Note: the PDK is modified. The flow below ran on IHP SG13G2 with a modified .lib file, in which the cells' delays, pin capacitances and power were randomly rescaled. The results are therefore not those of the original IHP SG13G2. The other PDK files (.lef, .gds, wire RC) are unchanged.

File: src/rtl/zube_bus_sequencer.sv
// zube_bus_sequencer
//
// Z80 I/O cycle controller for the zube mailbox. The slow, asynchronous Z80
// strobes are synchronised into the clk domain, and their falling edges are
// decoded against a two-port I/O window (base_address, base_address+1).
// Writes produce single-cycle register write enables. Reads produce a capture
// pulse and then sequence the external transceiver: it drives while the read
// strobe is held, then the bus stays undriven for a turnaround period. The
// block also owns the mailbox full/overrun flags and the SoC interrupt.
//
// Parameters
//   SYNC_STAGES  flops in each strobe synchroniser (2..3)
//   TURN_CYCLES  undriven cycles after a read before a new cycle is accepted (>=1)
//
// Ports
//   clk                 high-speed clock
//   reset               asynchronous, active-high reset
//   z80_write_strobe_b  Z80 write strobe, active low, asynchronous
//   z80_read_strobe_b   Z80 read strobe, active low, asynchronous
//   z80_address_bus     Z80 A[7:0]
//   base_address        I/O window base
//   soc_data_wr         pulse: SoC wrote the Data In register
//   soc_data_rd         pulse: SoC read the Data Out register
//   soc_clr_overrun     pulse: clear the overrun flag
//   data_out_we         pulse: Z80 wrote offset 0 (Data Out)
//   status_out_we       pulse: Z80 wrote offset 1 (Status Out)
//   rd_latch            pulse: capture the read byte
//   rd_sel              read source, 0 = Data In, 1 = status_flags
//   z80_bus_dir         1 = drive the Z80 data bus through the transceiver
//   status_flags        {5'b0, overrun, data_out_full, data_in_full}
//   soc_irq             level interrupt = data_out_full | overrun

module zube_bus_sequencer #(
  parameter int SYNC_STAGES = 2,
  parameter int TURN_CYCLES = 4
) (
  input  logic       clk,
  input  logic       reset,
  input  logic       z80_write_strobe_b,
  input  logic       z80_read_strobe_b,
  input  logic [7:0] z80_address_bus,
  input  logic [7:0] base_address,
  input  logic       soc_data_wr,
  input  logic       soc_data_rd,
  input  logic       soc_clr_overrun,
  output logic       data_out_we,
  output logic       status_out_we,
  output logic       rd_latch,
  output logic       rd_sel,
  output logic       z80_bus_dir,
  output logic [7:0] status_flags,
  output logic       soc_irq
);

  localparam int CW = (TURN_CYCLES > 1) ? $clog2(TURN_CYCLES) : 1;
  localparam logic [CW-1:0] TURN_LAST = CW'(TURN_CYCLES - 1);

  typedef enum logic [1:0] {
    IDLE,
    WRITE,
    READ,
    TURN
  } state_t;

  state_t state, state_next;

  logic [SYNC_STAGES-1:0] wr_sync, rd_sync, sync_fill;
  logic wr_last, rd_last;
  logic wr_prev, rd_prev;
  logic wr_armed, rd_armed;
  logic wr_fall, rd_fall;
  logic wr_fall_q, rd_fall_q;
  logic [7:0] addr_q, base_q, base_plus1;
  logic match0, match1;

  logic [CW-1:0] turn_cnt, turn_cnt_next;
  logic data_out_we_next, status_out_we_next, rd_latch_next, rd_sel_next, bus_dir_next;

  logic data_out_full, data_in_full, overrun;

  assign wr_last = wr_sync[SYNC_STAGES-1];
  assign rd_last = rd_sync[SYNC_STAGES-1];

  // A strobe only counts as falling once it has been seen high with a real
  // sample; the preset-to-1 synchroniser contents after reset do not count,
  // so a strobe held low across reset release never produces a pulse.
  assign wr_fall = wr_armed & wr_prev & ~wr_last;
  assign rd_fall = rd_armed & rd_prev & ~rd_last;

  // Strobe synchronisers, edge history and arming. sync_fill marks when the
  // last synchroniser stage holds a genuine sample rather than the preset.
  always_ff @(posedge clk or posedge reset) begin
    if (reset) begin
      wr_sync   <= '1;
      rd_sync   <= '1;
      sync_fill <= '0;
      wr_prev   <= 1'b1;
      rd_prev   <= 1'b1;
      wr_armed  <= 1'b0;
      rd_armed  <= 1'b0;
    end else begin
      wr_sync   <= {wr_sync[SYNC_STAGES-2:0], z80_write_strobe_b};
      rd_sync   <= {rd_sync[SYNC_STAGES-2:0], z80_read_strobe_b};
      sync_fill <= {sync_fill[SYNC_STAGES-2:0], 1'b1};
      wr_prev   <= wr_last;
      rd_prev   <= rd_last;
      wr_armed  <= wr_armed | (sync_fill[SYNC_STAGES-1] & wr_last);
      rd_armed  <= rd_armed | (sync_fill[SYNC_STAGES-1] & rd_last);
    end
  end

  // Edge events are registered together with the address and window base,
  // so the decode below sees a stable snapshot taken when the edge was found.
  always_ff @(posedge clk or posedge reset) begin
    if (reset) begin
      wr_fall_q <= 1'b0;
      rd_fall_q <= 1'b0;
      addr_q    <= '0;
      base_q    <= '0;
    end else begin
      wr_fall_q <= wr_fall;
      rd_fall_q <= rd_fall;
      if (wr_fall || rd_fall) begin
        addr_q <= z80_address_bus;
        base_q <= base_address;
      end
    end
  end

  // Offset 1 wraps within 8 bits, so base 8'hFF decodes offset 1 at 8'h00.
  assign base_plus1 = base_q + 8'd1;
  assign match0     = (addr_q == base_q);
  assign match1     = (addr_q == base_plus1);

  // State, turnaround counter and registered cycle outputs.
  always_ff @(posedge clk or posedge reset) begin
    if (reset) begin
      state         <= IDLE;
      turn_cnt      <= '0;
      data_out_we   <= 1'b0;
      status_out_we <= 1'b0;
      rd_latch      <= 1'b0;
      rd_sel        <= 1'b0;
      z80_bus_dir   <= 1'b0;
    end else begin
      state         <= state_next;
      turn_cnt      <= turn_cnt_next;
      data_out_we   <= data_out_we_next;
      status_out_we <= status_out_we_next;
      rd_latch      <= rd_latch_next;
      rd_sel        <= rd_sel_next;
      z80_bus_dir   <= bus_dir_next;
    end
  end

  // Next-state and output decode. Both strobes low is an invalid cycle: it
  // is parked in WRITE without any pulse until both strobes are released.
  // The transceiver drives only while READ is held; leaving READ for TURN
  // drops it on the same edge.
  always_comb begin
    state_next         = state;
    turn_cnt_next      = turn_cnt;
    data_out_we_next   = 1'b0;
    status_out_we_next = 1'b0;
    rd_latch_next      = 1'b0;
    rd_sel_next        = rd_sel;
    bus_dir_next       = 1'b0;
    case (state)
      IDLE: begin
        if ((wr_fall_q || rd_fall_q) && !wr_last && !rd_last) begin
          state_next = WRITE;
        end else if (wr_fall_q && (match0 || match1)) begin
          state_next         = WRITE;
          data_out_we_next   = match0;
          status_out_we_next = match1;
        end else if (rd_fall_q && (match0 || match1)) begin
          state_next    = READ;
          rd_latch_next = 1'b1;
          rd_sel_next   = match1;
        end
      end
      WRITE: begin
        if (wr_last && rd_last) begin
          state_next = IDLE;
        end
      end
      READ: begin
        if (rd_last) begin
          state_next    = TURN;
          turn_cnt_next = '0;
        end else begin
          bus_dir_next = 1'b1;
        end
      end
      TURN: begin
        if (turn_cnt == TURN_LAST) begin
          state_next = IDLE;
        end else begin
          turn_cnt_next = turn_cnt + CW'(1);
        end
      end
      default: state_next = IDLE;
    endcase
  end

  // Mailbox flags. In every case a set request wins over a simultaneous
  // clear. Only Data Out writes touch data_out_full and overrun.
  always_ff @(posedge clk or posedge reset) begin
    if (reset) begin
      data_out_full <= 1'b0;
      data_in_full  <= 1'b0;
      overrun       <= 1'b0;
    end else begin
      if (data_out_we) begin
        data_out_full <= 1'b1;
      end else if (soc_data_rd) begin
        data_out_full <= 1'b0;
      end
      if (soc_data_wr) begin
        data_in_full <= 1'b1;
      end else if (rd_latch && !rd_sel) begin
        data_in_full <= 1'b0;
      end
      if (data_out_we && data_out_full) begin
        overrun <= 1'b1;
      end else if (soc_clr_overrun) begin
        overrun <= 1'b0;
      end
    end
  end

  assign status_flags = {5'b0, overrun, data_out_full, data_in_full};
  assign soc_irq      = data_out_full | overrun;

endmodule

File: config.mk
export PLATFORM = ihp-sg13g2
export DESIGN_NAME = zube_bus_sequencer
export DESIGN_NICKNAME = d
export VERILOG_FILES = /design/src/rtl/zube_bus_sequencer.sv
export SDC_FILE = /design/constraint.sdc
export NUM_CORES = 1
export LEC_CHECK = 0
export ABC_CLOCK_PERIOD_IN_PS = 3800
export BUFFER_PORTS_ARGS = -buffer_cell sg13g2_buf_2
export CAP_MARGIN = 15
export CORE_MARGIN = 20
export CORE_UTILIZATION = 35
export DETAILED_ROUTE_END_ITERATION = 16
export GPL_TIMING_DRIVEN = 0
export LIB_FILES = /design/modified/sg13g2_stdcell_typ_1p20V_25C.lib
export REMOVE_ABC_BUFFERS = 1
export SYNTH_ARGS = -nofsm -noshare
export SYNTH_HDL_FRONTEND = slang
export SYNTH_SLANG_ARGS = --single-unit
export TNS_END_PERCENT = 100
File: constraint.sdc
create_clock -name clk -period 3.8 [get_ports clk]
set_input_delay 0.76 -clock clk [delete_from_list [all_inputs] [get_ports clk]]
set_output_delay 0.76 -clock clk [all_outputs]
set_load 0.02 [all_outputs]
File: ihp-sg13g2_excerpts/config.mk
# Some lines of ihp-sg13g2/config.mk
# The design's config.mk overrides what is set with ?=.
export DONT_USE_CELLS += \
sg13g2_lgcp_1 \
sg13g2_sighold \
sg13g2_slgcp_1 \
sg13g2_dfrbp_2
export IO_PLACER_V ?= Metal2
export IO_PLACER_H ?= Metal3
export MIN_ROUTING_LAYER    ?= Metal2
export MAX_ROUTING_LAYER    ?= Metal5
File: ihp-sg13g2_excerpts/tech.lef
# Some lines of ihp-sg13g2/lef/sg13g2_tech.lef
LAYER Metal1
  TYPE ROUTING ;
  DIRECTION HORIZONTAL ;
  PITCH 0.42 ;
  WIDTH 0.16 ;
END Metal1
LAYER Metal2
  TYPE ROUTING ;
  DIRECTION VERTICAL ;
  PITCH 0.48 ;
  WIDTH 0.20 ;
END Metal2
LAYER Metal3
  TYPE ROUTING ;
  DIRECTION HORIZONTAL ;
  PITCH 0.42 ;
  WIDTH 0.20 ;
END Metal3
LAYER Metal4
  TYPE ROUTING ;
  DIRECTION VERTICAL ;
  PITCH 0.48 ;
  WIDTH 0.20 ;
END Metal4
LAYER Metal5
  TYPE ROUTING ;
  DIRECTION HORIZONTAL ;
  PITCH 0.42 ;
  WIDTH 0.20 ;
END Metal5
# Some lines of ihp-sg13g2/lef/sg13g2_stdcell.lef
SITE CoreSite
  CLASS CORE ;
  SIZE 0.48 BY 3.78 ;
END CoreSite
File: ihp-sg13g2_excerpts/setRC.tcl
# Some lines of ihp-sg13g2/setRC.tcl
# kohm/um and pF/um, for estimates until the routed wires are extracted.
set_layer_rc -layer Metal2 -resistance 2.53519E-03 -capacitance 1.69121E-04
set_layer_rc -layer Metal3 -resistance 1.54329E-03 -capacitance 1.82832E-04
set_layer_rc -layer Metal4 -resistance 6.31424E-04 -capacitance 1.66454E-04
set_layer_rc -layer Metal5 -resistance 6.84051E-04 -capacitance 8.57431E-05
set_wire_rc -signal -resistance 2.07259E-03 -capacitance 1.73072E-04
set_wire_rc -clock -resistance 2.48603E-03 -capacitance 1.44812E-04
File: ihp-sg13g2_excerpts/modified/cells.lib
/* modified .lib: these are not the original PDK's values */
/* An excerpt, not the whole library; the values are the modified ones that the flow read. It holds,
   for a selection of cell families, the type with the most total area after synthesis of the first
   run. It also covers part of the worst setup path after synthesis of the first run. Some of that
   path's arcs have their delay table, with only the index points near the path's slews and loads.
   Where several tables fit an arc's edges, the slowest sets its delay; tables that set no delay on
   this path are left out. The other tables are samples, cut to their first index points. Everything
   else is left out. */
/* /design/modified/sg13g2_stdcell_typ_1p20V_25C.lib (modified) */
library (sg13g2_stdcell_typ_1p20V_25C) {
  delay_model : table_lookup;
  capacitive_load_unit (1,pf);
  leakage_power_unit : "1pW";
  time_unit : "1ns";
  voltage_unit : "1V";
  nom_voltage : 1.2;
  power_lut_template (POWER_7x7ds1) {
    variable_1 : input_transition_time;
    variable_2 : total_output_net_capacitance;
  }
  lu_table_template (TIMING_DELAY_7x7ds1) {
    variable_1 : input_net_transition;
    variable_2 : total_output_net_capacitance;
  }
  power_lut_template (passive_POWER_7x1ds1) {
    variable_1 : input_transition_time;
  }
  cell (sg13g2_a21o_1) {
    area : 12.7008;
    cell_leakage_power : 273.852;
    pin (X) {
      direction : "output";
      function : "((A1*A2)+B1)";
    }
    pin (A1) {
      direction : "input";
      capacitance : 0.00244582;
    }
    pin (A2) {
      direction : "input";
      capacitance : 0.00252661;
    }
    pin (B1) {
      direction : "input";
      capacitance : 0.00236847;
    }
  }
  cell (sg13g2_a21oi_2) {
    area : 14.5152;
    pin (Y) {
      direction : "output";
      function : "!((A1*A2)+B1)";
      timing () {
        related_pin : "A2";
        timing_sense : negative_unate;
        timing_type : combinational;
        cell_rise (TIMING_DELAY_7x7ds1) {
          index_1 ("0.0186, 0.0966");
          index_2 ("0.001, 0.0468, 0.078");
          values ( \
            "0.077513, 0.282299, 0.419601", \
            "0.119394, 0.332661, 0.470156" \
          );
        }
      }
    }
    pin (A1) {
      direction : "input";
      capacitance : 0.00523174;
    }
    pin (A2) {
      direction : "input";
      capacitance : 0.00547225;
    }
    pin (B1) {
      direction : "input";
      capacitance : 0.0050761;
    }
  }
  cell (sg13g2_and2_1) {
    area : 9.072;
    cell_leakage_power : 246.322;
    pin (X) {
      direction : "output";
      function : "(A*B)";
    }
    pin (A) {
      direction : "input";
      capacitance : 0.00284767;
    }
    pin (B) {
      direction : "input";
      capacitance : 0.00284045;
    }
  }
  cell (sg13g2_and4_2) {
    area : 16.3296;
    pin (X) {
      direction : "output";
      function : "(A*B*C*D)";
      timing () {
        related_pin : "B";
        timing_sense : positive_unate;
        timing_type : combinational;
        cell_rise (TIMING_DELAY_7x7ds1) {
          index_1 ("0.0966, 0.174");
          index_2 ("0.001, 0.0468, 0.078");
          values ( \
            "0.218527, 0.33488, 0.39074", \
            "0.249277, 0.366947, 0.422925" \
          );
        }
      }
    }
    pin (A) {
      direction : "input";
      capacitance : 0.00265851;
    }
    pin (B) {
      direction : "input";
      capacitance : 0.00279169;
    }
    pin (C) {
      direction : "input";
      capacitance : 0.00278924;
    }
    pin (D) {
      direction : "input";
      capacitance : 0.00279675;
    }
  }
  cell (sg13g2_buf_1) {
    area : 7.2576;
    cell_leakage_power : 141.206;
    pin (X) {
      direction : "output";
      function : "A";
      timing () {
        related_pin : "A";
        timing_sense : positive_unate;
        timing_type : combinational;
        cell_rise (TIMING_DELAY_7x7ds1) {
          index_1 ("0.0186, 0.0966, 0.174");
          index_2 ("0.001, 0.0234");
          values ( \
            "0.0457248, 0.10609", \
            "0.0763364, 0.13729", \
            "0.095485, 0.157117" \
          );
        }
      }
    }
    pin (A) {
      direction : "input";
      capacitance : 0.00224076;
    }
  }
  cell (sg13g2_dfrbpq_1) {
    area : 48.9888;
    cell_leakage_power : 617.724;
    pin (Q) {
      direction : "output";
      function : "IQ";
      timing () {
        related_pin : "CLK";
        timing_sense : non_unate;
        timing_type : rising_edge;
        cell_rise (TIMING_DELAY_7x7ds1) {
          index_1 ("0.0186, 0.0966");
          index_2 ("0.001, 0.0234");
          values ( \
            "0.204769, 0.290238", \
            "0.253987, 0.34021" \
          );
        }
      }
    }
    pin (CLK) {
      direction : "input";
      capacitance : 0.00221574;
      internal_power () {
        rise_power (passive_POWER_7x1ds1) {
          index_1 ("0.0186, 0.0966");
          values ( \
            "0.00740136, 0.00714254" \
          );
        }
      }
    }
    pin (D) {
      direction : "input";
      capacitance : 0.0011357;
    }
    pin (RESET_B) {
      direction : "input";
      capacitance : 0.00406933;
    }
    ff (IQ,IQN) {
      clear : "RESET_B'";
      clocked_on : "CLK";
      next_state : "D";
    }
  }
  cell (sg13g2_inv_1) {
    area : 5.4432;
    cell_leakage_power : 101.435;
    pin (Y) {
      direction : "output";
      function : "!(A)";
      timing () {
        related_pin : "A";
        timing_sense : negative_unate;
        timing_type : combinational;
        cell_rise (TIMING_DELAY_7x7ds1) {
          index_1 ("0.0186, 0.0966");
          index_2 ("0.001, 0.0234, 0.039");
          values ( \
            "0.0322866, 0.133288, 0.201175", \
            "0.0625384, 0.199985, 0.270577" \
          );
        }
      }
    }
    pin (A) {
      direction : "input";
      capacitance : 0.00215059;
    }
  }
  cell (sg13g2_mux2_1) {
    area : 18.144;
    cell_leakage_power : 401.533;
    pin (X) {
      direction : "output";
      function : "(!S*A0)+(S*A1)";
      timing () {
        related_pin : "A0";
        timing_sense : positive_unate;
        timing_type : combinational;
        cell_rise (TIMING_DELAY_7x7ds1) {
          index_1 ("0.0186, 0.0966");
          index_2 ("0.001, 0.0234");
          values ( \
            "0.0909821, 0.172309", \
            "0.13188, 0.213591" \
          );
        }
      }
      internal_power () {
        related_pin : "S";
        rise_power (POWER_7x7ds1) {
          index_1 ("0.0186, 0.0966");
          index_2 ("0.001, 0.0234, 0.039");
          values ( \
            "0.00481069, 0.00501241, 0.00502698", \
            "0.00476228, 0.00495377, 0.00498472" \
          );
        }
      }
    }
    pin (A0) {
      direction : "input";
      capacitance : 0.00308641;
    }
    pin (A1) {
      direction : "input";
      capacitance : 0.00320192;
    }
    pin (S) {
      direction : "input";
      capacitance : 0.00560584;
    }
  }
  cell (sg13g2_nand3_1) {
    area : 9.072;
    pin (Y) {
      direction : "output";
      function : "!(A*B*C)";
      timing () {
        related_pin : "C";
        timing_sense : negative_unate;
        timing_type : combinational;
        cell_fall (TIMING_DELAY_7x7ds1) {
          index_1 ("0.0186, 0.0966");
          index_2 ("0.001, 0.0234");
          values ( \
            "0.0491499, 0.165561", \
            "0.0712879, 0.192436" \
          );
        }
      }
    }
    pin (A) {
      direction : "input";
      capacitance : 0.00311015;
    }
    pin (B) {
      direction : "input";
      capacitance : 0.00325025;
    }
    pin (C) {
      direction : "input";
      capacitance : 0.0032175;
    }
  }
  cell (sg13g2_nand4_1) {
    area : 10.8864;
    cell_leakage_power : 97.9818;
    pin (Y) {
      direction : "output";
      function : "!(A*B*C*D)";
    }
    pin (A) {
      direction : "input";
      capacitance : 0.00310071;
    }
    pin (B) {
      direction : "input";
      capacitance : 0.00325117;
    }
    pin (C) {
      direction : "input";
      capacitance : 0.0032714;
    }
    pin (D) {
      direction : "input";
      capacitance : 0.00323929;
    }
  }
  cell (sg13g2_nor2b_1) {
    area : 9.072;
    cell_leakage_power : 127.653;
    pin (Y) {
      direction : "output";
      function : "!(A+!B_N)";
      timing () {
        related_pin : "A";
        timing_sense : negative_unate;
        timing_type : combinational;
        cell_rise (TIMING_DELAY_7x7ds1) {
          index_1 ("0.0186, 0.0966, 0.174");
          index_2 ("0.001, 0.0234, 0.039");
          values ( \
            "0.0515701, 0.245408, 0.377054", \
            "0.085051, 0.296906, 0.428719", \
            "0.1031, 0.345731, 0.479623" \
          );
        }
      }
    }
    pin (A) {
      direction : "input";
      capacitance : 0.00222184;
    }
    pin (B_N) {
      direction : "input";
      capacitance : 0.00172211;
    }
  }
  cell (sg13g2_o21ai_1) {
    area : 9.072;
    cell_leakage_power : 140.57;
    pin (Y) {
      direction : "output";
      function : "!((A1+A2)*B1)";
      timing () {
        related_pin : "A1";
        timing_sense : negative_unate;
        timing_type : combinational;
        cell_rise (TIMING_DELAY_7x7ds1) {
          index_1 ("0.0186, 0.0966, 0.174");
          index_2 ("0.001, 0.0234");
          values ( \
            "0.090236, 0.301896", \
            "0.12872, 0.345643", \
            "0.153743, 0.383083" \
          );
        }
      }
    }
    pin (A1) {
      direction : "input";
      capacitance : 0.00289953;
    }
    pin (A2) {
      direction : "input";
      capacitance : 0.00287292;
    }
    pin (B1) {
      direction : "input";
      capacitance : 0.00276028;
    }
  }
  cell (sg13g2_or2_1) {
    area : 9.072;
    cell_leakage_power : 155.108;
    pin (X) {
      direction : "output";
      function : "(A+B)";
      timing () {
        related_pin : "A";
        timing_sense : positive_unate;
        timing_type : combinational;
        cell_rise (TIMING_DELAY_7x7ds1) {
          index_1 ("0.0186, 0.0966, 0.174");
          index_2 ("0.001, 0.0234, 0.039");
          values ( \
            "0.0535484, 0.116224, 0.157485", \
            "0.0888539, 0.152027, 0.193338", \
            "0.111622, 0.175621, 0.216894" \
          );
        }
      }
    }
    pin (A) {
      direction : "input";
      capacitance : 0.00254281;
    }
    pin (B) {
      direction : "input";
      capacitance : 0.00236603;
    }
  }
  cell (sg13g2_tiehi) {
    area : 7.2576;
    cell_leakage_power : 97.551;
    pin (L_HI) {
      direction : "output";
      function : "1";
    }
  }
  cell (sg13g2_xnor2_1) {
    area : 14.5152;
    cell_leakage_power : 185.029;
    pin (Y) {
      direction : "output";
      function : "!(A^B)";
      internal_power () {
        related_pin : "B";
        rise_power (POWER_7x7ds1) {
          index_1 ("0.0186, 0.0966, 0.174");
          index_2 ("0.001, 0.0234");
          values ( \
            "0.0070001, 0.00697101", \
            "0.00670337, 0.00684211", \
            "0.00670828, 0.00685437" \
          );
        }
      }
    }
    pin (A) {
      direction : "input";
      capacitance : 0.00539692;
    }
    pin (B) {
      direction : "input";
      capacitance : 0.00488478;
    }
  }
  cell (sg13g2_xor2_1) {
    area : 14.5152;
    pin (X) {
      direction : "output";
      function : "(A^B)";
      timing () {
        related_pin : "B";
        timing_sense : positive_unate;
        timing_type : combinational;
        when : "!A";
        cell_rise (TIMING_DELAY_7x7ds1) {
          index_1 ("0.0186, 0.0966");
          index_2 ("0.001, 0.0234");
          values ( \
            "0.098065, 0.266385", \
            "0.139091, 0.310255" \
          );
        }
      }
    }
    pin (A) {
      direction : "input";
      capacitance : 0.00551546;
    }
    pin (B) {
      direction : "input";
      capacitance : 0.00493019;
    }
  }
}
# results with the modified .lib
# Cells and area after synthesis of the first run, for the excerpt's cell types
# synth_cell_usage
cell	count	total_area_um2
dfrbpq_1	40	1959.6
mux2_1	14	254.0
xnor2_1	10	145.2
inv_1	15	81.6
o21ai_1	9	81.6
nand4_1	6	65.3
a21o_1	5	63.5
buf_1	8	58.1
or2_1	6	54.4
nor2b_1	5	45.4
and2_1	4	36.3
nand3_1	4	36.3
xor2_1	2	29.0
and4_2	1	16.3
a21oi_2	1	14.5
tiehi	1	7.3
types not in the excerpt (13)	36	360.9
total	167	3309.3

# Cell delays on the worst setup path before layout of the first run
# No wires, ideal clock.
# synth_path_start
kind	register to register
launch_clock_arrival_ns	0.0000
# synth_arcs
cell	arc	edge_in_out	in_slew_ns	fanout	output_load_pF	cell_delay_ns	out_arrival_ns
dfrbpq_1	CLK -> Q	rise -> rise	0.0000	7	0.0209	0.2688	0.2688
and4_2	B -> X	rise -> rise	0.1225	4	0.0144	0.2629	0.5317
xor2_1	B -> X	rise -> rise	0.0759	1	0.0028	0.1422	0.6739
and4_1	C -> X	rise -> rise	0.0820	3	0.0097	0.2236	0.8975
nand3_1	C -> Y	rise -> fall	0.0764	2	0.0077	0.1015	0.9990
a21oi_2	A2 -> Y	fall -> rise	0.0907	1	0.0011	0.1168	1.1159
# synth_capture
t_arrival_ns	1.1159
required_time_ns	3.6266
slack_ns	2.5108

# results with the modified .lib
==> results of run 1 <==
-- worst paths after layout --
kind | startpoint | endpoint | slack, ps | depth (start not counted)
max in group asynchronous | reset | rd_sync[1]$_DFF_PP1_ | 2150 | 6
min in group asynchronous | reset | base_q[3]$_DFFE_PP0P_ | 960 | 3
setup / recovery | rd_sync[1]$_DFF_PP1_ | base_q[1]$_DFFE_PP0P_ | 2110 | 6
hold / removal | sync_fill[0]$_DFF_PP0_ | sync_fill[1]$_DFF_PP0_ | 260 | 0
hold reg to reg | sync_fill[0]$_DFF_PP0_ | sync_fill[1]$_DFF_PP0_ | 260 | 0
setup reg to reg | rd_sync[1]$_DFF_PP1_ | base_q[1]$_DFFE_PP0P_ | 2110 | 6
-- sequential cells by signal, indices dropped and copies added (netlist names), 2 cells and up --
name	cells
turn_cnt	2
base_q	8
sync_fill	2
wr_sync	2
addr_q	8
state	2
rd_sync	2
-- placed cells by master (no fill, tap or decap) --
cell	instances
dfrbpq_1	40
buf_2	31
inv_1	15
mux2_1	14
xnor2_1	10
o21ai_1	9
buf_4	9
buf_1	9
nand2_1	8
nor2_1	6
or2_1	6
nand4_1	6
nor2b_1	5
a21o_1	5
tielo	5
a22oi_1	4
and2_1	4
nand3_1	4
nand2b_1	3
a21oi_1	3
and4_1	2
xor2_1	2
a221oi_1	2
nand3b_1	2
nor3_1	2
and4_2	1
a21oi_2	1
mux2_2	1
tiehi	1
-- kinds of logic (layout without fill, tap and decap cells) --
kind of cell | after synthesis | after routing
AOI/OAI and AO/OA | 24 | 24
xor gates and xnor gates | 12 | 12
buffers and inverters | 25 | 64
DFF | 40 | 40
muxes | 15 | 15
other | 2 | 6
and+or+nand+nor | 49 | 49
-- layer usage --
layer	wire length, um	GRT usage [%]
Metal2	2440	8.69
Metal3	2460	7.12
Metal4	50	0
Metal5	0	0
-- critical path: stages, from the launching register on --
cell and delay (ps):
dfrbpq_1 330, inv_1 130, nor3_1 210, or2_1 160
buf_1 220, buf_1 230, mux2_2 260
-- where the power goes --
part | total (mW) | internal (mW) | switching, mW
registers | 0.425 | 0.403 | 0.0214
clock network | 0.145 | 0.0692 | 0.0753
logic | 0.0916 | 0.0420 | 0.0496
-- cell type report --
cell class	instances	area, um^2
fill	548	5440
timing repair buffer	40	347
inverter	15	81.6
tie	6	43.5
clock buffer	9	131
multi-input combinational	100	1160
sequential	40	1960
==> summary.txt, run 1 <==
status -> complete, no violations
largest net degree at the start of global routing -> 9
Worst-Skew Late Latency -> 190 ps
final non-filler cell total -> 210
DP Worst Slack -> 1920 ps
Tapcell Cnt -> 0
clock buffer depth -> 2
fraction of layout cells with a size suffix above 1 -> 20.5%
Synth-to-Final Area Change -> 12.6%
worst vdd ir -> 2480 uV
CTS tree -> done
MaxCap Viol Count -> 0
final core occ -> 40.7%
Synth Flop Type -> dfrbpq_1
placed cells -> 201
Syn. warnings -> 1
routed wire length -> 4940 um
Synth area leader -> dfrbpq_1
Worst Setup Path Type -> flip-flop to flip-flop
crit share post-route -> 44.6%
die area -> 18,800 um^2
RSZ-0062 raised after global routing -> false
routed len/inst -> 23.5 um
first-pass GRT wire length -> 8190 um
Synth top area share -> 59.2%
Ant. Diodes -> 0
register area share after synthesis -> 59.2%
Fin. Hold Viols -> 0
Core Region -> 9160 um^2
GRT overflow -> 0
Final #Nets -> 235
post-synthesis cell type count -> 29
post-synthesis mux area share -> 8.28%
Die Wd -> 137 um
Compound-Gate Fraction of Synth Area -> 7.84%
# DRC -> 0
Fmax -> 590 MHz
Synth Area per Inst -> 19.8 um^2
vias in the first global route -> 1,346
most common cell in the netlist -> dfrbpq_1
die height -> 137 um
initial core utilization -> 36.1%
root buffer cell -> buf_4
Slew Limit Headroom -> 90.9%
Rows -> 25
Synth top cells by count -> 40 x dfrbpq_1, 15 x inv_1, 14 x mux2_1, 10 x xnor2_1, 9 x o21ai_1
Setup Fix Bufs, Post-CTS -> 0
dpl cell area -> 3590 um^2
post-route setup slack -> 2110 ps
I/O pins -> 37
hold_ws -> 256 ps
CP startpoint kind -> flip-flop
Simple-Gate Fraction of Synth Area -> 13.8%
Post-Syn Area -> 3310 um^2
Worst Path Required -> 3840 ps
number of port buffers -> 31
Worst-path clk slew -> 30 ps
clk_skew -> 2.38 ps
leakage power -> 586 nW
Final ANT Viol Nets -> 0
top cells by area, synth -> dfrbpq_1 59%, mux2_1 7.7%, xnor2_1 4.4%, inv_1 2.5%, o21ai_1 2.5%
hold-fix buffers at CTS -> 0
max-fanout violation count -> 0
Setup-failing EPs final -> 0
post-synthesis xor/xnor area fraction -> 5.26%
Worst-Margin Slew -> 229 ps
post-cts gate resize count -> 0
post-synthesis instance total -> 167
min cycle time layout -> 1690 ps
Num CTS Buffers -> 9
Pwr Total -> 0.661 mW
Yosys reg bits -> 40
power per cell area -> 178 nW/um^2
largest family of logic cells by synthesized area -> simple AND/OR/NAND/NOR gates
Worst Setup End Kind -> flip-flop
critical path fanouts, max -> 8
detailed placer's ending HPWL -> 3790 um
GP Congestion -> 0.515
H-tree depth -> 3
initial antenna violation count -> 0
hold crit path type -> flip-flop to flip-flop
Final Cell Area -> 3720 um^2
setup_tns -> 0 ps
Clock Sinks -> 40
Final Max Tran Viols -> 0
data arrival time of the critical path -> 1740 ps
Initial DRT Pass Iterations -> 4
via count -> 1,208
via/cell ratio -> 5.75
number of DRC markers in iteration 0 -> 43
Global Route Usage Sum -> 3.92%
No activity file was read; power rests on OpenSTA's default activity.
==> run 2: changes to the inputs <==
- ABC_CLOCK_PERIOD_IN_PS: 3800 -> 1400
- clock period: 3.8 -> 1.4 ns (I/O delays scaled with it)
# results with the modified .lib
==> run 2 against run 1 <==
Sequential share of layout area is 1.4 points lower. Sequential power grew to 2.7 times the previous value. Fmax is 27% higher. Die area stayed put. Clock-buffer cell count stayed put. Routed wire length is 4.9% higher. Sequential cell count stayed put. Cell area is 3.3% higher. Critical path depth is 1 lower. Core utilization is 1.3 points higher. Highest routed layer unchanged.
==> summary.txt, run 2 (synthesis results as in run 1) <==
status -> complete, no violations
min cycle time layout -> 1340 ps (-356 ps)
worst path bufs/invs -> 0 (-3)
Final Max Tran Viols -> 0 (unchanged)
Ant. Diodes -> 0 (unchanged)
number of DRC markers in iteration 0 -> 57 (+33%)
CTS tree -> done
reg2reg path depth -> 5 (-1)
Internal -> 1.42 mW (+180%)
leading cell type in the layout, fill and taps excluded -> dfrbpq_1
via/cell ratio -> 5.60 (-2.7%)
initial core utilization -> 36.1% (unchanged)
Die Wd -> 137 um (unchanged)
combinational power share -> 15.2% (+1.3 points)
Worst Setup End Kind -> flip-flop
fraction of layout cells with a size suffix above 1 -> 24.9% (+4.4 points)
RSZ-0062 raised after global routing -> true
routed wire length -> 5190 um (+4.9%)
critical path fanouts, max -> 4 (-4)
Worst-Margin Slew -> 197 ps (-31.9 ps)
hold_ws -> 203 ps (-53.0 ps)
slowest cell delay on critical path -> 270 ps (-60 ps)
Worst path depth -> 5 (-1)
Slew Limit Headroom -> 92.2% (+1.3 points)
leakage power -> 574 nW (-2.0%)
Final ANT Viol Nets -> 0 (unchanged)
data arrival time of the critical path -> 1360 ps (-380 ps)
Global Route Usage Sum -> 3.92% (unchanged)
initial antenna violation count -> 0 (unchanged)
MaxCap Viol Count -> 0 (unchanged)
Sw Pwr -> 0.411 mW (+180%)
power per cell area -> 475 nW/um^2 (+170%)
CP Cell Sequence -> and4_2 > xor2_1 > and4_1 > nand3_1 > a21oi_2
Clock Sinks -> 40 (unchanged)
Setup-failing EPs final -> 0 (unchanged)
worst vdd ir -> 6720 uV (+170%)
# DRC -> 0 (unchanged)
Final #Nets -> 246 (+4.7%)
delay-heaviest family, CP -> simple AND/OR/NAND/NOR gates
Tapcell Cnt -> 0 (unchanged)
WL Metal4 -> 51 um (+2.0%)
GP Congestion -> 0.515 (unchanged)
Fillers -> 544 (-0.73%)
Worst-path clk slew -> 40 ps (about the same)
hold path cells -> 2 (+2)
biggest regs -> addr_q: 8 flops, base_q: 8 flops
H-tree depth -> 3 (unchanged)
Final Cell Area -> 3850 um^2 (+3.3%)
Initial DRT Pass Iterations -> 4 (unchanged)
die height -> 137 um (unchanged)
root buffer cell -> buf_4
Fin. Hold Viols -> 0 (unchanged)
clk_skew -> 2.97 ps (+0.589 ps)
Seq pwr share -> 63.2% (-1.0 points)
detailed-routing wirelength on Metal2 -> 2680 um (+10%)
dpl cell area -> 3590 um^2 (unchanged)
vias in the first global route -> 1,347 (+0.074%)
Fmax -> 747 MHz (+27%)
first-pass GRT wire length -> 8210 um (+0.18%)
Clock power frac -> 21.6% (-0.3 points)
largest net degree at the start of global routing -> 9 (unchanged)
most frequent cells in the layout -> 34 x dfrbpq_1, 33 x buf_2, 16 x buf_1
Pwr Total -> 1.83 mW (+180%)
Synth-to-Final Area Change -> 16.3%
Core Region -> 9160 um^2 (unchanged)
crit share post-route -> 95.7% (+51 points)
Rows -> 25 (unchanged)
CP startpoint kind -> flip-flop
hold-fix buffers at CTS -> 0 (unchanged)
Worst Path Required -> 1420 ps (-2420 ps)
via count -> 1,237 (+2.4%)
switching share of power -> 22.5% (+0.37 points)
clock buffer depth -> 2 (unchanged)
detailed placer's ending HPWL -> 3790 um (unchanged)
routed len/inst -> 23.5 um (-0.31%)
Metal3 Routed Length -> 2450 um (about the same)
I/O pins -> 37 (unchanged)
GRT overflow -> 0 (unchanged)
Num CTS Buffers -> 9 (unchanged)
critical path's slowest cell -> dfrbpq_2
die area -> 18,800 um^2 (unchanged)
number of port buffers -> 31 (unchanged)
hold crit path type -> input pin to flip-flop
Worst Setup Path Type -> flip-flop to flip-flop
Worst-Skew Late Latency -> 200 ps (about the same)
max-fanout violation count -> 0 (unchanged)
[run 2: changes by cell type in the layout (fill, tap and decap cells not counted), sizes merged]
cell and delta:
buf +11
[run 2: final timing paths]
| check | startpoint | end | slack [ps] |
|---|---|---|---|
| hold reg to reg | wr_sync[0]$_DFF_PP1_ | wr_sync[1]$_DFF_PP1_ | 260 |
| setup / recovery | base_q[2]$_DFFE_PP0P_ | rd_latch$_DFF_PP0_ | 60 |
| setup reg to reg | base_q[2]$_DFFE_PP0P_ | rd_latch$_DFF_PP0_ | 60 |
| min in group asynchronous | reset | base_q[3]$_DFFE_PP0P_ | 480 |
| max in group asynchronous | reset | rd_sync[1]$_DFF_PP1_ | 230 |
| hold / removal | z80_write_strobe_b | wr_sync[0]$_DFF_PP1_ | 200 |
[run 2: final cells by class]
class                           instances  area, um^2  area share, %
Inverter                               15        81.6           2.12
Timing Repair Buffer                   51         445           11.6
Clock buffer                            9         131           3.39
Sequential cell                        40        1970           51.2
Tie cell                                6        43.5           1.13
Multi-Input combinational cell        100        1180           30.6
[run 2: metrics by stage]
stage	setup slack (ps)	TNS [ps]	utilization, %	instances
floorplan	-87.7	-3510	-	161
global placement	-526	-22120	38.5	192
detailed placement	-310	-2370	39.2	201
CTS	12.8	0	40.9	211
global route	-17.8	-42.2	42.0	221
finish	60.7	0	42.0	221
[run 2: what timing repair did]
item / in CTS / in global routing
gates cloned: 0 / 0
pin swaps: 2 / 8
gates resized for setup: 6 / 6
setup buffers: 1 / 10
setup endpoints to repair: 18 / 10
[run 2: power by group through the flow]
| stage | clock network, mW | registers (mW) | logic [mW] |
|---|---|---|---|
| after floorplan | 0 | 1.15 | 0.178 |
| after global placement | 0 | 1.17 | 0.232 |
| after detailed placement | 0 | 1.16 | 0.249 |
| after CTS | 0.413 | 1.16 | 0.252 |
| after global routing | 0.450 | 1.17 | 0.309 |
| final | 0.396 | 1.16 | 0.277 |
[run 2: layer usage]
metal   track usage (%)  part of all wire, %
Metal3             7.12                   47
Metal5                0                    0
Metal4                0                 0.98
Metal2             8.69                   52
==> run 3: changes to the inputs <==
- BUFFER_PORTS_ARGS: -buffer_cell sg13g2_buf_2 -> -buffer_cell sg13g2_buf_4
# results with the modified .lib
==> run 3 against run 2 <==
Sequential share of layout area down 2.3 points. Routed wire length down 2.0%. Via count down 1.1%. Clock-buffer cell count unchanged. Cell count up 0.90%. Sequential power about the same. Clock skew about the same. Register-to-register slack better by 20 ps. Critical path type unchanged. Critical endpoint unchanged.
==> summary.txt, run 3 (synthesis results as in run 1) <==
root buffer cell -> buf_4
setup_tns -> 0 ps (unchanged)
MaxCap Viol Count -> 0 (unchanged)
Worst path depth -> 5 (unchanged)
delay-heaviest family, CP -> simple AND/OR/NAND/NOR gates
Final Max Tran Viols -> 0 (unchanged)
Die Wd -> 137 um (unchanged)
Initial DRT Pass Iterations -> 4 (unchanged)
RR Startpoint -> base_q[0]$_DFFE_PP0P_
Worst Setup Path Type -> flip-flop to flip-flop
Num CTS Buffers -> 9 (unchanged)
crit share post-route -> 94.6% (-1.1 points)
H-tree depth -> 3 (unchanged)
biggest regs -> addr_q: 8 flops, base_q: 8 flops
RSZ-0062 raised after global routing -> true
Fin. Hold Viols -> 0 (unchanged)
initial antenna violation count -> 0 (unchanged)
fraction of layout cells with a size suffix above 1 -> 25.6% (+0.67 points)
Ant. Diodes -> 0 (unchanged)
Final ANT Viol Nets -> 0 (unchanged)
Slew Limit Headroom -> 91.6% (-0.58 points)
r2r endpoint -> rd_latch$_DFF_PP0_
die height -> 137 um (unchanged)
Fillers -> 547 (+0.55%)
clk_skew -> 2.82 ps (-0.149 ps)
routed len/inst -> 22.8 um (-2.9%)
initial core utilization -> 36.1% (unchanged)
Fmax -> 755 MHz (+1.2%)
CP startpoint kind -> flip-flop
Worst Path Required -> 1430 ps (about the same)
worst vdd ir -> 3150 uV (-53%)
first-pass GRT wire length -> 8040 um (-2.0%)
Core Region -> 9160 um^2 (unchanged)
GP Congestion -> 0.513 (-0.37%)
hold crit path type -> input pin to flip-flop
area occupied by multi-input gates -> 1190 um^2 (+0.77%)
critical path fanouts, max -> 7 (+3)
Crit. Startpoint -> base_q[0]$_DFFE_PP0P_
slowest cell delay on critical path -> 290 ps (+20 ps)
detailed placer's ending HPWL -> 3780 um (about the same)
clock buffer depth -> 2 (unchanged)
leakage power -> 555 nW (-3.3%)
via/cell ratio -> 5.49 (-1.9%)
worst path bufs/invs -> 0 (unchanged)
number of port buffers -> 31 (unchanged)
most frequent cells in the layout -> 41 x buf_4, 33 x dfrbpq_1, 19 x buf_1
Global Route Usage Sum -> 3.96% (+0.042 points)
FF+latch area -> 1970 um^2 (about the same)
status -> complete, no violations
hold path cells -> 2 (unchanged)
I/O pins -> 37 (unchanged)
Hold EP -> wr_sync[0]$_DFF_PP1_
leading cell type in the layout, fill and taps excluded -> buf_4
routed wire length -> 5080 um (-2.0%)
via count -> 1,224 (-1.1%)
Clock Sinks -> 40 (unchanged)
critical path's slowest cell -> dfrbpq_2
post-route setup slack -> 76.1 ps (+15.4 ps)
Worst R2R Setup Slack -> 80 ps (+20 ps)
DP Worst Slack -> -298 ps (+12.1 ps)
Rows -> 25 (unchanged)
Worst-Skew Late Latency -> 200 ps (about the same)
# DRC -> 0 (unchanged)
final non-filler cell total -> 223 (+0.90%)
min cycle time layout -> 1320 ps (-15.4 ps)
Min-Delay Startpoint -> z80_write_strobe_b
data arrival time of the critical path -> 1350 ps (about the same)
Synth-to-Final Area Change -> 21.9%
max-fanout violation count -> 0 (unchanged)
die area -> 18,800 um^2 (unchanged)
number of DRC markers in iteration 0 -> 69 (+21%)
hold-fix buffers at CTS -> 0 (unchanged)
largest net degree at the start of global routing -> 9 (unchanged)
Worst-Margin Slew -> 211 ps (+14.6 ps)
CTS tree -> done
power per cell area -> 459 nW/um^2 (-3.3%)
GRT overflow -> 0 (unchanged)
Worst-path clk slew -> 30 ps (about the same)
reg2reg path depth -> 5 (unchanged)
placed cells -> 201 (unchanged)
Tapcell Cnt -> 0 (unchanged)
vias in the first global route -> 1,279 (-5.0%)
Final #Nets -> 248 (+0.81%)
CP Cell Sequence -> and4_2 > xor2_1 > and4_1 > nand3_1 > a21oi_2
Setup-failing EPs final -> 0 (unchanged)
Worst Setup End Kind -> flip-flop
-- run 3: cell types whose count changed in the layout (fill, tap and decap cells not counted) --
cell,previous run,this run
buf_4,11,41
nor2b_1,5,4
dfrbpq_2,6,7
buf_2,33,2
nor2b_2,0,1
a21oi_1,3,2
dfrbpq_1,34,33
buf_1,16,19
a21oi_2,1,2
-- run 3: worst reg2reg max path, stage delays in order, from the launching register on --
cell	delay, ps
dfrbpq_2	290
and4_2	240
xor2_1	140
and4_1	250
nand3_1	120
a21oi_2	100
-- run 3: power by group --
part | switching [mW] | internal [mW]
clock | 0.210 | 0.188
sequential | 0.0583 | 1.10
combinational | 0.150 | 0.148
total | 0.418 | 1.44
-- run 3: layer usage --
layer / vias up / global-route usage [%] / wire (um)
Metal1: 697 / - / -
Metal3: 8 / 6.94 / 2450
Metal5: - / 0 / 0
Metal2: 519 / 9.14 / 2580
Metal4: 0 / 0 / 53
-- run 3: layout make-up --
cell class	count	area share (%)
repair buffers	53	15.4
multi-input cells	100	29.4
flip-flops and latches	40	48.9
clock buffers	9	3.24
tie cells	6	1.08
inverters	15	2.02
-- run 3: worst max path at each step --
stage                             to  slack, ps
6_report          rd_latch$_DFF_PP0_         80
5_1_grt           rd_latch$_DFF_PP0_        -20
4_1_cts           rd_latch$_DFF_PP0_         30
3_5_place_dp   base_q[1]$_DFFE_PP0P_       -300
3_3_place_gp     overrun$_DFFE_PP0P_       -530
2_1_floorplan  addr_q[0]$_DFFE_PP0P_        -90
-- run 3: timing repair --
item,4_1_cts,5_1_grt
cloned,0,0
gates resized for setup,6,9
pin swaps,1,11
setup buffers,1,12
endpoints found under the setup margin,17,11
-- run 3: metrics by stage --
stage / hold WS, ps / area (um^2) / power, mW / utilization, %
2_1_floorplan: 241 / 3250 / 1.33 / -
3_3_place_gp: 242 / 3700 / 1.42 / 40.4
3_5_place_dp: 242 / 3760 / 1.43 / 41.1
4_1_cts: 201 / 3920 / 1.84 / 42.7
5_1_grt: 188 / 4040 / 1.96 / 44.0
6_report: 211 / 4040 / 1.85 / 44.0
